[src/rtl/axi4_rd_cmd_issuer.sv]
`default_nettype none
// ============================================================================
// Module   : axi4_rd_cmd_issuer
// Purpose  : Accepts read requests (start address, beat count) over a
//            valid/ready handshake, queues them in a show-ahead command FIFO
//            and issues one AXI4 INCR read burst per request on the AR
//            channel. Also watches R-channel handshakes and pulses last_drop
//            one cycle after the final beat of each burst.
// Ports    : axi_aclk / axi_aresetn  - clock, synchronous active-low reset
//            source_addr, size       - request start address and beat count
//            valid / ready           - request handshake (ready = FIFO not full)
//            axi_ar*                 - AXI4 read address channel (master side)
//            axi_rvalid/rready/rlast - R channel, monitored only
//            last_drop               - registered end-of-burst pulse
//            fifo_count              - command FIFO occupancy
// Option   : AXI4_RD_OUTSTANDING_LIMIT_EN - when defined, caps the number of
//            bursts in flight at MAX_OUTSTANDING.
// Revision : 1.0 - initial release
// ============================================================================
module axi4_rd_cmd_issuer #(
  parameter int DEPTH           = 4,
  parameter int DSIZE           = 64,
  parameter int ASIZE           = 32,
  parameter int LSIZE           = 8,
  parameter int IDSIZE          = 4,
  parameter int MAX_OUTSTANDING = 4
) (
  input  logic                     axi_aclk,
  input  logic                     axi_aresetn,
  input  logic [31:0]              source_addr,
  input  logic [31:0]              size,
  input  logic                     valid,
  output logic                     ready,
  output logic [IDSIZE-1:0]        axi_arid,
  output logic [ASIZE-1:0]         axi_araddr,
  output logic [LSIZE-1:0]         axi_arlen,
  output logic [2:0]               axi_arsize,
  output logic [1:0]               axi_arburst,
  output logic                     axi_arvalid,
  input  logic                     axi_arready,
  input  logic                     axi_rvalid,
  input  logic                     axi_rready,
  input  logic                     axi_rlast,
  output logic                     last_drop,
  output logic [$clog2(DEPTH):0]   fifo_count
);

  localparam int              AW       = $clog2(DEPTH);
  localparam logic [AW:0]     FULL_CNT = (AW+1)'(DEPTH);
  localparam logic [2:0]      ARSIZE   = 3'($clog2(DSIZE/8));
  localparam logic [LSIZE:0]  ONE_N    = (LSIZE+1)'(1);

  // Command storage: only the address bits and the effective length bits
  // are ever used, so only those are kept.
  logic [ASIZE-1:0] mem_addr [DEPTH];
  logic [LSIZE:0]   mem_len  [DEPTH];
  logic [AW-1:0]    wptr;
  logic [AW-1:0]    rptr;
  logic [AW:0]      count;

  logic             full;
  logic             empty;
  logic             push;
  logic             pop;
  logic             load;
  logic             drop;
  logic             limit_ok;
  logic [ASIZE-1:0] head_addr;
  logic [LSIZE:0]   head_n;

  // Upper size bits beyond the effective length are intentionally ignored.
  logic unused_size;
  assign unused_size = ^size[31:LSIZE+1];

  assign full      = (count == FULL_CNT);
  assign empty     = (count == '0);
  assign ready     = !full;
  assign push      = valid && !full;
  assign head_addr = mem_addr[rptr];
  assign head_n    = mem_len[rptr];

  assign axi_arid    = '0;
  assign axi_arsize  = ARSIZE;
  assign axi_arburst = 2'b01;
  assign fifo_count  = count;

  // A zero-length head is discarded without an AR; a non-zero head moves
  // into the AR register once that register is free or being handed off.
  always_comb begin
    load = 1'b0;
    drop = 1'b0;
    if (!empty) begin
      if (head_n == '0) begin
        drop = 1'b1;
      end else if ((!axi_arvalid || axi_arready) && limit_ok) begin
        load = 1'b1;
      end
    end
  end

  assign pop = load || drop;

  // Command FIFO
  always_ff @(posedge axi_aclk) begin
    if (!axi_aresetn) begin
      wptr  <= '0;
      rptr  <= '0;
      count <= '0;
      for (int i = 0; i < DEPTH; i++) begin
        mem_addr[i] <= '0;
        mem_len[i]  <= '0;
      end
    end else begin
      if (push) begin
        mem_addr[wptr] <= source_addr[ASIZE-1:0];
        mem_len[wptr]  <= size[LSIZE:0];
        wptr           <= wptr + AW'(1);
      end
      if (pop) begin
        rptr <= rptr + AW'(1);
      end
      case ({push, pop})
        2'b10:   count <= count + (AW+1)'(1);
        2'b01:   count <= count - (AW+1)'(1);
        default: count <= count;
      endcase
    end
  end

  // AR register: fields only change on a load, so they hold steady while
  // the slave back-pressures.
  always_ff @(posedge axi_aclk) begin
    if (!axi_aresetn) begin
      axi_arvalid <= 1'b0;
      axi_araddr  <= '0;
      axi_arlen   <= '0;
    end else begin
      if (load) begin
        axi_arvalid <= 1'b1;
        axi_araddr  <= head_addr;
        axi_arlen   <= LSIZE'(head_n - ONE_N);
      end else if (axi_arready) begin
        axi_arvalid <= 1'b0;
      end
    end
  end

  // End-of-burst pulse, one cycle after the last-beat handshake.
  always_ff @(posedge axi_aclk) begin
    if (!axi_aresetn) begin
      last_drop <= 1'b0;
    end else begin
      last_drop <= axi_rvalid && axi_rready && axi_rlast;
    end
  end

`ifdef AXI4_RD_OUTSTANDING_LIMIT_EN
  localparam int OW = $clog2(MAX_OUTSTANDING + 1) + 1;

  logic [OW-1:0] outstanding;
  logic          ar_hs;
  logic          r_done;

  assign ar_hs  = axi_arvalid && axi_arready;
  assign r_done = axi_rvalid && axi_rready && axi_rlast && (outstanding != '0);

  // The AR currently held in the register is already committed, so it is
  // counted together with the bursts in flight; otherwise a load in the
  // same cycle as a handshake could overshoot the cap by one.
  assign limit_ok = (int'(outstanding) + int'(axi_arvalid)) < MAX_OUTSTANDING;

  always_ff @(posedge axi_aclk) begin
    if (!axi_aresetn) begin
      outstanding <= '0;
    end else begin
      case ({ar_hs, r_done})
        2'b10:   outstanding <= outstanding + OW'(1);
        2'b01:   outstanding <= outstanding - OW'(1);
        default: outstanding <= outstanding;
      endcase
    end
  end
`else
  logic unused_max;
  assign unused_max = (MAX_OUTSTANDING != 0);
  assign limit_ok   = 1'b1;
`endif

endmodule
`default_nettype wire

[config.mk]
export PLATFORM = asap7
export DESIGN_NAME = axi4_rd_cmd_issuer
export DESIGN_NICKNAME = d
export VERILOG_FILES = /design/src/rtl/axi4_rd_cmd_issuer.sv
export SDC_FILE = /design/constraint.sdc
export NUM_CORES = 1
export LEC_CHECK = 0
export ABC_AREA = 1
export BUFFER_PORTS_ARGS = -buffer_cell BUFx2_ASAP7_75t_R
export CORE_MARGIN = 3
export CORE_UTILIZATION = 63
export CORNER = BC
export CTS_CLUSTER_DIAMETER = 40
export DETAILED_ROUTE_END_ITERATION = 6
export GPL_ROUTABILITY_DRIVEN = 0
export PLACE_DENSITY = 0.87
export SETUP_SLACK_MARGIN = 50.0
export SYNTH_ARGS = -nofsm -noshare
export SYNTH_HDL_FRONTEND = slang
export SYNTH_SLANG_ARGS = --single-unit
[constraint.sdc]
# times in ps, capacitances in fF
create_clock -name axi_aclk -period 409 [get_ports axi_aclk]
set_input_delay 20.45 -clock axi_aclk [delete_from_list [all_inputs] [get_ports axi_aclk]]
set_output_delay 20.45 -clock axi_aclk [all_outputs]
set_load 2 [all_outputs]
==> metrics.csv, run 1 <==
stage,metric,value,unit
setup_path,reg2reg_depth,9,
floorplanning,io_pins,126,
sta,finClkSkew,6.17,ps
synth,synthCells,1075,
floorplanning,initial_core_util,65.5,%
sta,tightest_slew,195,ps
cts,post-cts-setup-buffers,0,
setup_path,r2r-end,axi_araddr[17],
power_and_ir_drop,power_density,18700,nW/um2
route,drt_pass1_iterations,4,
sta,clock.fmax,2960,MHz
floorplanning,die-width,20.8,um
layout,seq_area,62.7,um2
synth,ys_ff_latch,215,
synth,yosysUniqueCellTypes,32,
sta,setup_tns,0,ps
setup_path,critPathCapture,axi_araddr[17],
min_path,min_path_cells,5,
layout,final_util,76.4,%
layout,final_common_cell,BUFx2,
sta,fin_crit_sh,82.6,%
cts,ctsResizeCount,0,
route,drt_wl_total,3.16,mm
sta,slew_headroom,39.0,%
sta,rsz0062_at_grt,no,
synth,ys_top_cells_by_area,"DFFHQNx1 (45%), AO32x1 (17%), OA21x2 (8.2%), INVx1 (7.0%), NAND2x1 (6.6%)",
setup_path,crit_fanout,42,
cts,htreeDepth,1,
cts,cts_hold_buf,176,
synth,ys.flop_type,DFFHQNx1,
cts,clkLatencyLatePin,72,ps
setup_path,crit_slowest_cell,INVx2,
cts,root_buffer,BUFx4,
floorplanning,row_count,53,
route,dr_wl_m4,523,um
power_and_ir_drop,ir_drop,0.00696,V
setup_path,cp_data_required_time,469,ps
cts,numCtsBuffers,25,
route,ant_nets,0,
grt,first_global_vias,9872,
floorplanning,fp.dieH,20.8,um
setup_path,crit_path_cell_trace,BUFx3 > OAI21x1 > NOR2x1 > OAI22x1 > NOR2x2 > NAND3x2 > AND2x4 > INVx2 > OA21x2,
status,outcome,completed,
route,drc_errors,0,
sta,hold_viol,0,
layout,fill_cells,994,
grt,grt-ovfl-total,0,
layout,multi_input_area,57.6,um2
route,drt_iter0_drc,291,
sta,layout_min_cycle_time,338,ps
cts,clkTransAtPathRegs,12,ps
min_path,hold_class,in2reg,
route,dr_total_vias,10700,
sta,slew_violations,0,
layout,final_area,161,um2
sta,setup_viol,0,
grt,grt_pass1_wl,4.92,mm
route,wl_m3,1.52,mm
floorplanning,die_area,433,um2
sta,finalWorstSetupSlack,71.0,ps
synth,ys_seq_area_share,45.3,%
layout,layout_common_cells,"BUFx2 (278), INVx1 (220), DFFHQNx1 (215), AO32x1 (196), OA21x2 (111)",
synth,async_flop_share,0,%
grt,grt_max_degree,88,
setup_path,start_kind,register,
grt,grt_use_total,8.47,%
synth,yosysTopAreaCellShare,45.3,%
placement,port_buffers,93,
layout,drive_above_1_share,36.5,%
layout,diodes,0,
synth,avgSynthCellArea,0.129,um2
setup_path,rrSetupSlack,71,ps
layout,layout.nets,1369,
route,wl_per_cell,2.23,um
floorplanning,core_area,211,um2
route,via_per_inst,7.58,
power_and_ir_drop,p_leak,0.0996,uW
synth,synth_area,138,um2
synth,yosys.area.top_type,DFFHQNx1,
route,wl_m2,995,um
layout,syn_to_final_growth,16.6,%
setup_path,end_kind,register,
cts,clock_sinks,215,
setup_path,worst-setup-path-type,reg2reg,
placement,placed_area,143,um2
placement,dp_slack,81.2,ps
placement,place_hpwl,1.82,mm
setup_path,max_stage_delay,68,ps
flow_run,drv_cap,0,
cts,cts_tree,done,
synth,ys_warn_count,1,
setup_path,cp_data_arrival_time,398,ps
cts,clockBufferDepth,3,
==> logic make-up after synthesis <==
| kind of cell | share of synthesized area, % |
|---|---|
| AO/OA/AOI/OAI | 28.2 |
| other | 0.0633 |
| buffers and inverters | 12.9 |
| AND/OR/NAND/NOR | 13.0 |
| XOR/XNOR | 0.475 |
| flip-flops | 45.3 |
==> registers in the layout, summed over array words and instances (netlist names), named ones only <==
| name | count |
|---|---|
| last_drop | 1 |
| rptr | 2 |
| mem_len | 36 |
| axi_arlen | 8 |
| fifo_count | 3 |
| mem_addr | 128 |
| wptr | 2 |
| axi_arvalid | 1 |
| axi_araddr | 32 |
==> synth_stat cells, types with 5 or more instances <==
master / n
OAI21x1: 24
AO32x1: 196
NOR2x2: 20
INVx1: 221
NAND2x1: 104
AO21x1: 5
OA21x2: 111
AND2x2: 6
BUFx2: 89
DFFHQNx1: 215
AND3x1: 9
BUFx3: 5
AOI21x1: 8
NOR2x1: 35
==> routing by layer <==
metal	track usage, %	up-vias	part of all wire, %
M7	0	-	0
M6	0	0	0
M5	2.11	2	3.8
M4	3.11	107	17
M3	17.2	926	48
M2	18.5	5603	31
M1	-	4104	-
==> layout make-up <==
type | count | share of cell area [%]
repair buffers | 287 | 13.4
clock buffers | 39 | 3.35
tie cells | 9 | 0.244
flip-flops and latches | 215 | 38.9
clock inverters | 1 | 0.199
multi-input cells | 535 | 35.7
well taps | 106 | 1.92
inverters | 225 | 6.31
==> stage by stage <==
stage	hold slack (ps)	total power, uW	instances
after floorplan	20.6	2260	1082
after global placement	32.8	2380	1198
after detailed placement	33.1	2400	1201
after CTS	0.695	3010	1417
after global routing	1.11	3100	1417
final	2.35	3020	1417
==> how the worst min path moves through the flow <==
stage | start | end | slack, ps
finish | size[6] | mem_len[2][6] | 2
global route | source_addr[14] | mem_addr[2][14] | 1
CTS | size[2] | mem_len[2][2] | 0.7
detailed placement | axi_rlast | last_drop | 33
global placement | axi_rlast | last_drop | 33
floorplan | axi_rlast | last_drop | 21
==> worst max-delay path: cells and delay by family, from the launching register on <==
| family | cells | cell delay (ps) |
|---|---|---|
| AO/OA/AOI/OAI | 3 | 64 |
| buffers and inverters | 2 | 107 |
| flip-flops | 1 | 60 |
| AND/OR/NAND/NOR | 4 | 74 |
==> report_power, final <==
group	leakage (uW)	internal [uW]	switching (uW)
clock network	0.00450	319	278
registers	0.0352	998	53.8
logic	0.0600	603	766
total	0.0996	1920	1100
(Power assumes the default switching activity.)
==> run 2, diff against run 1 <==
- CORE_UTILIZATION: 63 -> 59
- PLACE_DENSITY: 0.87 -> 0.82
- clock period: 409 -> 350 ps (I/O delays scaled with it)
==> run 2 against run 1 <==
Net effect: final cell count rose by 3.5%; clock-buffer cell count rose by 2; final area rose by 2.4%; register-to-register slack got worse by 10 ps.
==> metrics.csv, run 2 (synthesis results as in run 1) <==
stage,metric,value,unit,change
setup_path,end_kind,register,,
setup_path,reg2reg_depth,8,,-1
layout,reg_top3,"mem_addr: 128 flops, mem_len: 36 flops, axi_araddr: 32 flops",,
status,outcome,completed,,
setup_path,crit_top_cell,BUFx3,,
grt,grt_max_degree,87,,-1.1%
route,wl_per_cell,2.22,um,-0.28%
layout,syn_to_final_growth,19.4,%,
placement,dp_cells,1208,,+0.58%
grt,grt-ovfl-total,0,,unchanged
layout,multi_input_area,57.6,um2,about the same
layout,diodes,0,,unchanged
route,via_per_inst,7.42,,-2.2%
layout,layout_common_cells,"BUFx2 (316), INVx1 (220), DFFHQNx1 (214), AO32x1 (196), OA21x2 (111)",,
power_and_ir_drop,power_density,21700,nW/um2,+16%
route,drc_errors,0,,unchanged
floorplanning,io_pins,126,,unchanged
layout,final_common_cell,BUFx2,,
cts,numCtsBuffers,24,,-4.0%
sta,clock.fmax,3460,MHz,+17%
min_path,hold_class,in2reg,,
layout,top_register,mem_addr,,
setup_path,max_stage_delay,44,ps,-23 ps
grt,grt_use_total,8.30,%,-0.17 points
route,drt_iter0_drc,342,,+18%
sta,rsz0062_at_grt,no,,
sta,slew_headroom,36.3,%,-2.7 points
layout,seq_area,62.7,um2,about the same
floorplanning,fp.dieH,21.3,um,+2.4%
sta,hold_viol,0,,unchanged
floorplanning,row_count,55,,+3.8%
route,dr_total_vias,10900,,+1.2%
route,drt_pass1_iterations,4,,unchanged
setup_path,cp_data_arrival_time,351,ps,-47 ps
floorplanning,initial_core_util,60.9,%,-4.6 points
sta,finClkSkew,5.51,ps,-0.662 ps
setup_path,crit_slowest_cell,AND3x1,,
cts,clock_sinks,215,,unchanged
min_path,min_path_cells,5,,unchanged
sta,setup_viol,0,,unchanged
cts,clkTransAtPathRegs,14,ps,+2 ps
sta,tightest_slew,204,ps,+8.70 ps
placement,place_hpwl,1.89,mm,+3.6%
cts,htreeDepth,1,,unchanged
cts,post-cts-setup-buffers,0,,unchanged
setup_path,crit_path_cell_trace,AND2x2 > NAND2x1 > AND3x1 > BUFx3 > AND3x2 > BUFx3 > AO32x1 > BUFx2,,
power_and_ir_drop,p_leak,0.102,uW,+2.8%
cts,root_buffer,BUFx4,,
power_and_ir_drop,ir_drop,0.00796,V,+14%
grt,grt_pass1_wl,5.01,mm,+1.8%
grt,first_global_vias,10000,,+1.5%
flow_run,drv_cap,0,,unchanged
route,drt_wl_total,3.26,mm,+3.2%
setup_path,start_kind,register,,
floorplanning,core_area,227,um2,+7.6%
layout,largest_reg_flops,128,,unchanged
placement,port_buffers,93,,unchanged
setup_path,crit_fanout,25,,-40%
floorplanning,die_area,454,um2,+4.8%
cts,clockBufferDepth,3,,unchanged
cts,cts_tree,done,,
setup_path,worst-setup-path-type,reg2reg,,
layout,instances_no_fill,1466,,+3.5%
sta,slew_violations,0,,unchanged
layout,layout.nets,1412,,+3.1%
floorplanning,die-width,21.3,um,+2.4%
sta,setup_tns,0,ps,unchanged
sta,layout_min_cycle_time,289,ps,-48.8 ps
sta,fin_crit_sh,82.6,%,about the same
setup_path,cp_data_required_time,412,ps,-57 ps
route,ant_nets,0,,unchanged
layout,drive_above_1_share,38.7,%,+2.3 points
cts,clkLatencyLatePin,72,ps,about the same
layout,fill_cells,1075,,+8.1%
run 2: cell types whose count changed in the layout (fill, tap and decap cells not counted):
cell	delta
AND3x1	-1
BUFx12f	+1
INVx3	+2
AND3x2	+1
INVx2	-2
CKINVDCx5p33	-1
BUFx10	-1
DFFHQNx1	-1
BUFx2	+38
DFFHQNx2	+1
BUFx4f	+6
BUFx12	+2
run 2: layout make-up:
cell class	instances	area share, %
inverter	225	6.18
tap	110	1.94
multi-input combinational	535	34.9
clock buffer	41	3.56
tie	9	0.238
timing repair buffer	331	15.2
sequential	215	38.0
run 2: worst paths after layout:
path | start | endpoint | slack (ps)
max | fifo_count[0] | mem_len[3][4] | 61
min | source_addr[6] | mem_addr[0][6] | 2
max reg2reg | fifo_count[0] | mem_len[3][4] | 61
min reg2reg | axi_arlen[0] | axi_arlen[0] | 38
run 2: repair_timing:
item / in CTS / in global routing
resized for setup: 1 / 4
endpoints found under the hold margin: 175 / 8
endpoints found under the setup margin: 40 / 46
hold buffers: 211 / 6
run 2: per-stage QoR:
step	hold slack, ps	setup slack (ps)	power, uW	utilization [%]	area [um2]
floorplan	17.6	114	2640	-	139
global placement	30.0	46.3	2790	62.8	143
detailed placement	30.7	43.5	2810	63.1	143
CTS	0.0977	50.1	3560	72.5	165
global route	0.0558	54.4	3680	72.7	165
finish	1.68	60.8	3580	72.7	165
run 2: critical path: cells and delay by family (launching register included):
family                 cells  cell delay [ps]
DFF                        1               42
buffers and inverters      3               80
and+or+nand+nor            4              121
AOI/OAI and AO/OA          1               24
run 2: report_power, final:
group	total (uW)	internal, uW	leakage [uW]	switching, uW
Sequential	1230	1170	0.0352	63.3
Combinational	1610	712	0.0624	900
Clock	733	406	0.00485	327
run 2: per-layer routing:
metal | wire length (um) | vias to the layer above | global-route usage, % | part of all wire, %
M7 | 0 | - | 0 | 0
M6 | 0 | 0 | 0 | 0
M4 | 487 | 115 | 3.13 | 15
M3 | 1640 | 838 | 17.8 | 50
M1 | - | 4192 | - | -
M2 | 1020 | 5725 | 17.1 | 31
M5 | 111 | 2 | 1.99 | 3.4
==> run 3, diff against run 2 <==
- clock period: 350 -> 270 ps (I/O delays scaled with it)
==> run 3 against run 2 <==
Net effect: clock skew grew 0.22 ps; non-clock buffer count grew 36; sequential power grew 29%.
==> metrics.csv, run 3 (synthesis results as in run 1) <==
stage,metric,value,unit,change
status,outcome,completed,,
setup_path,start_kind,register,,
layout,layout_common_cells,"BUFx2 (328), INVx1 (220), DFFHQNx1 (215), AO32x1 (196), OA21x2 (111)",,
sta,layout_min_cycle_time,248,ps,-41.0 ps
layout,seq_area,62.7,um2,about the same
power_and_ir_drop,power_density,29200,nW/um2,+35%
sta,setup_tns,0,ps,unchanged
floorplanning,die-width,21.3,um,unchanged
route,drt_wl_total,3.46,mm,+6.2%
layout,fill_cells,1046,,-2.7%
placement,port_buffers,93,,unchanged
cts,clockBufferDepth,3,,unchanged
sta,finClkSkew,5.73,ps,+0.223 ps
route,via_per_inst,7.46,,+0.59%
floorplanning,row_count,55,,unchanged
sta,setup_viol,0,,unchanged
setup_path,crit_fanout,10,,-60%
layout,final_common_cell,BUFx2,,
floorplanning,die_area,454,um2,unchanged
cts,clkTransAtPathRegs,12,ps,-2 ps
floorplanning,core_area,227,um2,unchanged
cts,htreeDepth,1,,unchanged
layout,top_register,mem_addr,,
sta,fin_crit_sh,91.9,%,+9.3 points
grt,grt_max_degree,51,,-41%
layout,final_area,170,um2,+2.8%
sta,slew_headroom,67.3,%,+31 points
grt,first_global_vias,10300,,+2.5%
sta,tightest_slew,105,ps,-99.2 ps
grt,grt_use_total,8.68,%,+0.38 points
sta,rsz0062_at_grt,yes,,
setup_path,cp_data_required_time,332,ps,-80 ps
floorplanning,initial_core_util,60.9,%,unchanged
cts,clock_sinks,215,,unchanged
grt,grt-ovfl-total,0,,unchanged
floorplanning,fp.dieH,21.3,um,unchanged
floorplanning,io_pins,126,,unchanged
cts,cts_tree,done,,
layout,drive_above_1_share,41.2,%,+2.5 points
layout,reg_top3,"mem_addr: 128 flops, mem_len: 36 flops, axi_araddr: 32 flops",,
route,drc_errors,0,,unchanged
cts,root_buffer,BUFx4,,
layout,largest_reg_flops,128,,unchanged
sta,finalWorstSetupSlack,21.8,ps,-39.0 ps
sta,clock.fmax,4030,MHz,+17%
cts,clkLatencyLatePin,73,ps,about the same
placement,dp_slack,11.4,ps,-32.1 ps
flow_run,drv_cap,0,,unchanged
setup_path,cp_data_arrival_time,310,ps,-41 ps
grt,grt_pass1_wl,5.21,mm,+4.1%
min_path,hold_class,in2reg,,
sta,slew_violations,0,,unchanged
setup_path,worst-setup-path-type,reg2reg,,
power_and_ir_drop,ir_drop,0.0104,V,+31%
placement,placed_area,144,um2,+0.51%
layout,multi_input_area,58.5,um2,+1.5%
cts,numCtsBuffers,25,,+4.2%
placement,place_hpwl,1.95,mm,+3.4%
layout,syn_to_final_growth,22.8,%,
setup_path,end_kind,register,,
route,drt_pass1_iterations,4,,unchanged
route,wl_per_cell,2.29,um,+3.2%
layout,layout.nets,1454,,+3.0%
power_and_ir_drop,p_leak,0.107,uW,+4.6%
route,drt_iter0_drc,300,,-12%
route,ant_nets,0,,unchanged
route,dr_total_vias,11300,,+3.5%
sta,hold_viol,0,,unchanged
layout,diodes,0,,unchanged
run 3: cell count changes in the layout (fill, tap and decap cells not counted), sizes merged:
cell and delta:
INV +5, BUF +36, AND2 +2
run 3: critical path: stages (launching register included):
cell,delay (ps)
DFFHQNx1,44
BUFx6f,23
INVx6,12
NOR2x2,10
NOR2x2,11
OAI22x1,16
NOR2x2,16
NAND3x2,16
AND2x6,25
BUFx12f,18
OA21x2,16
OA21x2,16
run 3: path summary, 6_finish.rpt:
path / from / cells past startpoint / endpoint / slack [ps]
setup / recovery: register / 11 / axi_araddr[11] / 22
hold / removal: valid / 6 / fifo_count[1] / 0.7
setup reg to reg: register / 11 / axi_araddr[11] / 22
hold reg to reg: axi_arlen[0] / 1 / axi_arlen[0] / 38
run 3: report_power, final:
part | internal (uW) | total, uW | leakage [uW] | switching [uW]
combinational | 1150 | 2430 | 0.0673 | 1290
sequential | 1510 | 1590 | 0.0352 | 79.8
clock | 507 | 937 | 0.00472 | 430
total | 3170 | 4960 | 0.107 | 1800
run 3: layout make-up:
class / instances / share of cell area (%)
repair inverters: 3 / 0.223
flip-flops and latches: 215 / 36.9
inverters: 225 / 6.02
tie cells: 9 / 0.232
well taps: 110 / 1.89
clock buffers: 41 / 3.31
clock inverters: 2 / 0.103
multi-input cells: 537 / 34.4
repair buffers: 367 / 16.8
run 3: per-stage QoR:
| step | instances | hold slack (ps) | total power (uW) | utilization (%) |
|---|---|---|---|---|
| floorplan | 1082 | 13.6 | 3470 | - |
| global placement | 1220 | 25.9 | 3680 | 63.5 |
| detailed placement | 1220 | 26.0 | 3690 | 63.5 |
| CTS | 1497 | 0.125 | 4800 | 73.9 |
| global route | 1509 | 2.27 | 5090 | 74.8 |
| finish | 1509 | 0.658 | 4960 | 74.8 |
run 3: timing repair:
| item | CTS | global route |
|---|---|---|
| resized for setup | 20 | 20 |
| gates cloned | 4 | 2 |
| setup buffers | 7 | 10 |
| hold buffers | 223 | 0 |
| hold endpoints to repair | 176 | 0 |
| pin swaps | 11 | 1 |
| endpoints found under the setup margin | 75 | 73 |
run 3: routing by layer:
| layer | global-route usage [%] | wire, um | vias to the layer above |
|---|---|---|---|
| M1 | - | - | 4278 |
| M2 | 18.4 | 1070 | 5955 |
| M3 | 18.5 | 1730 | 918 |
| M4 | 2.85 | 535 | 106 |
| M5 | 2.07 | 125 | 0 |
| M6 | 0 | 0 | 0 |
| M7 | 0 | 0 | - |
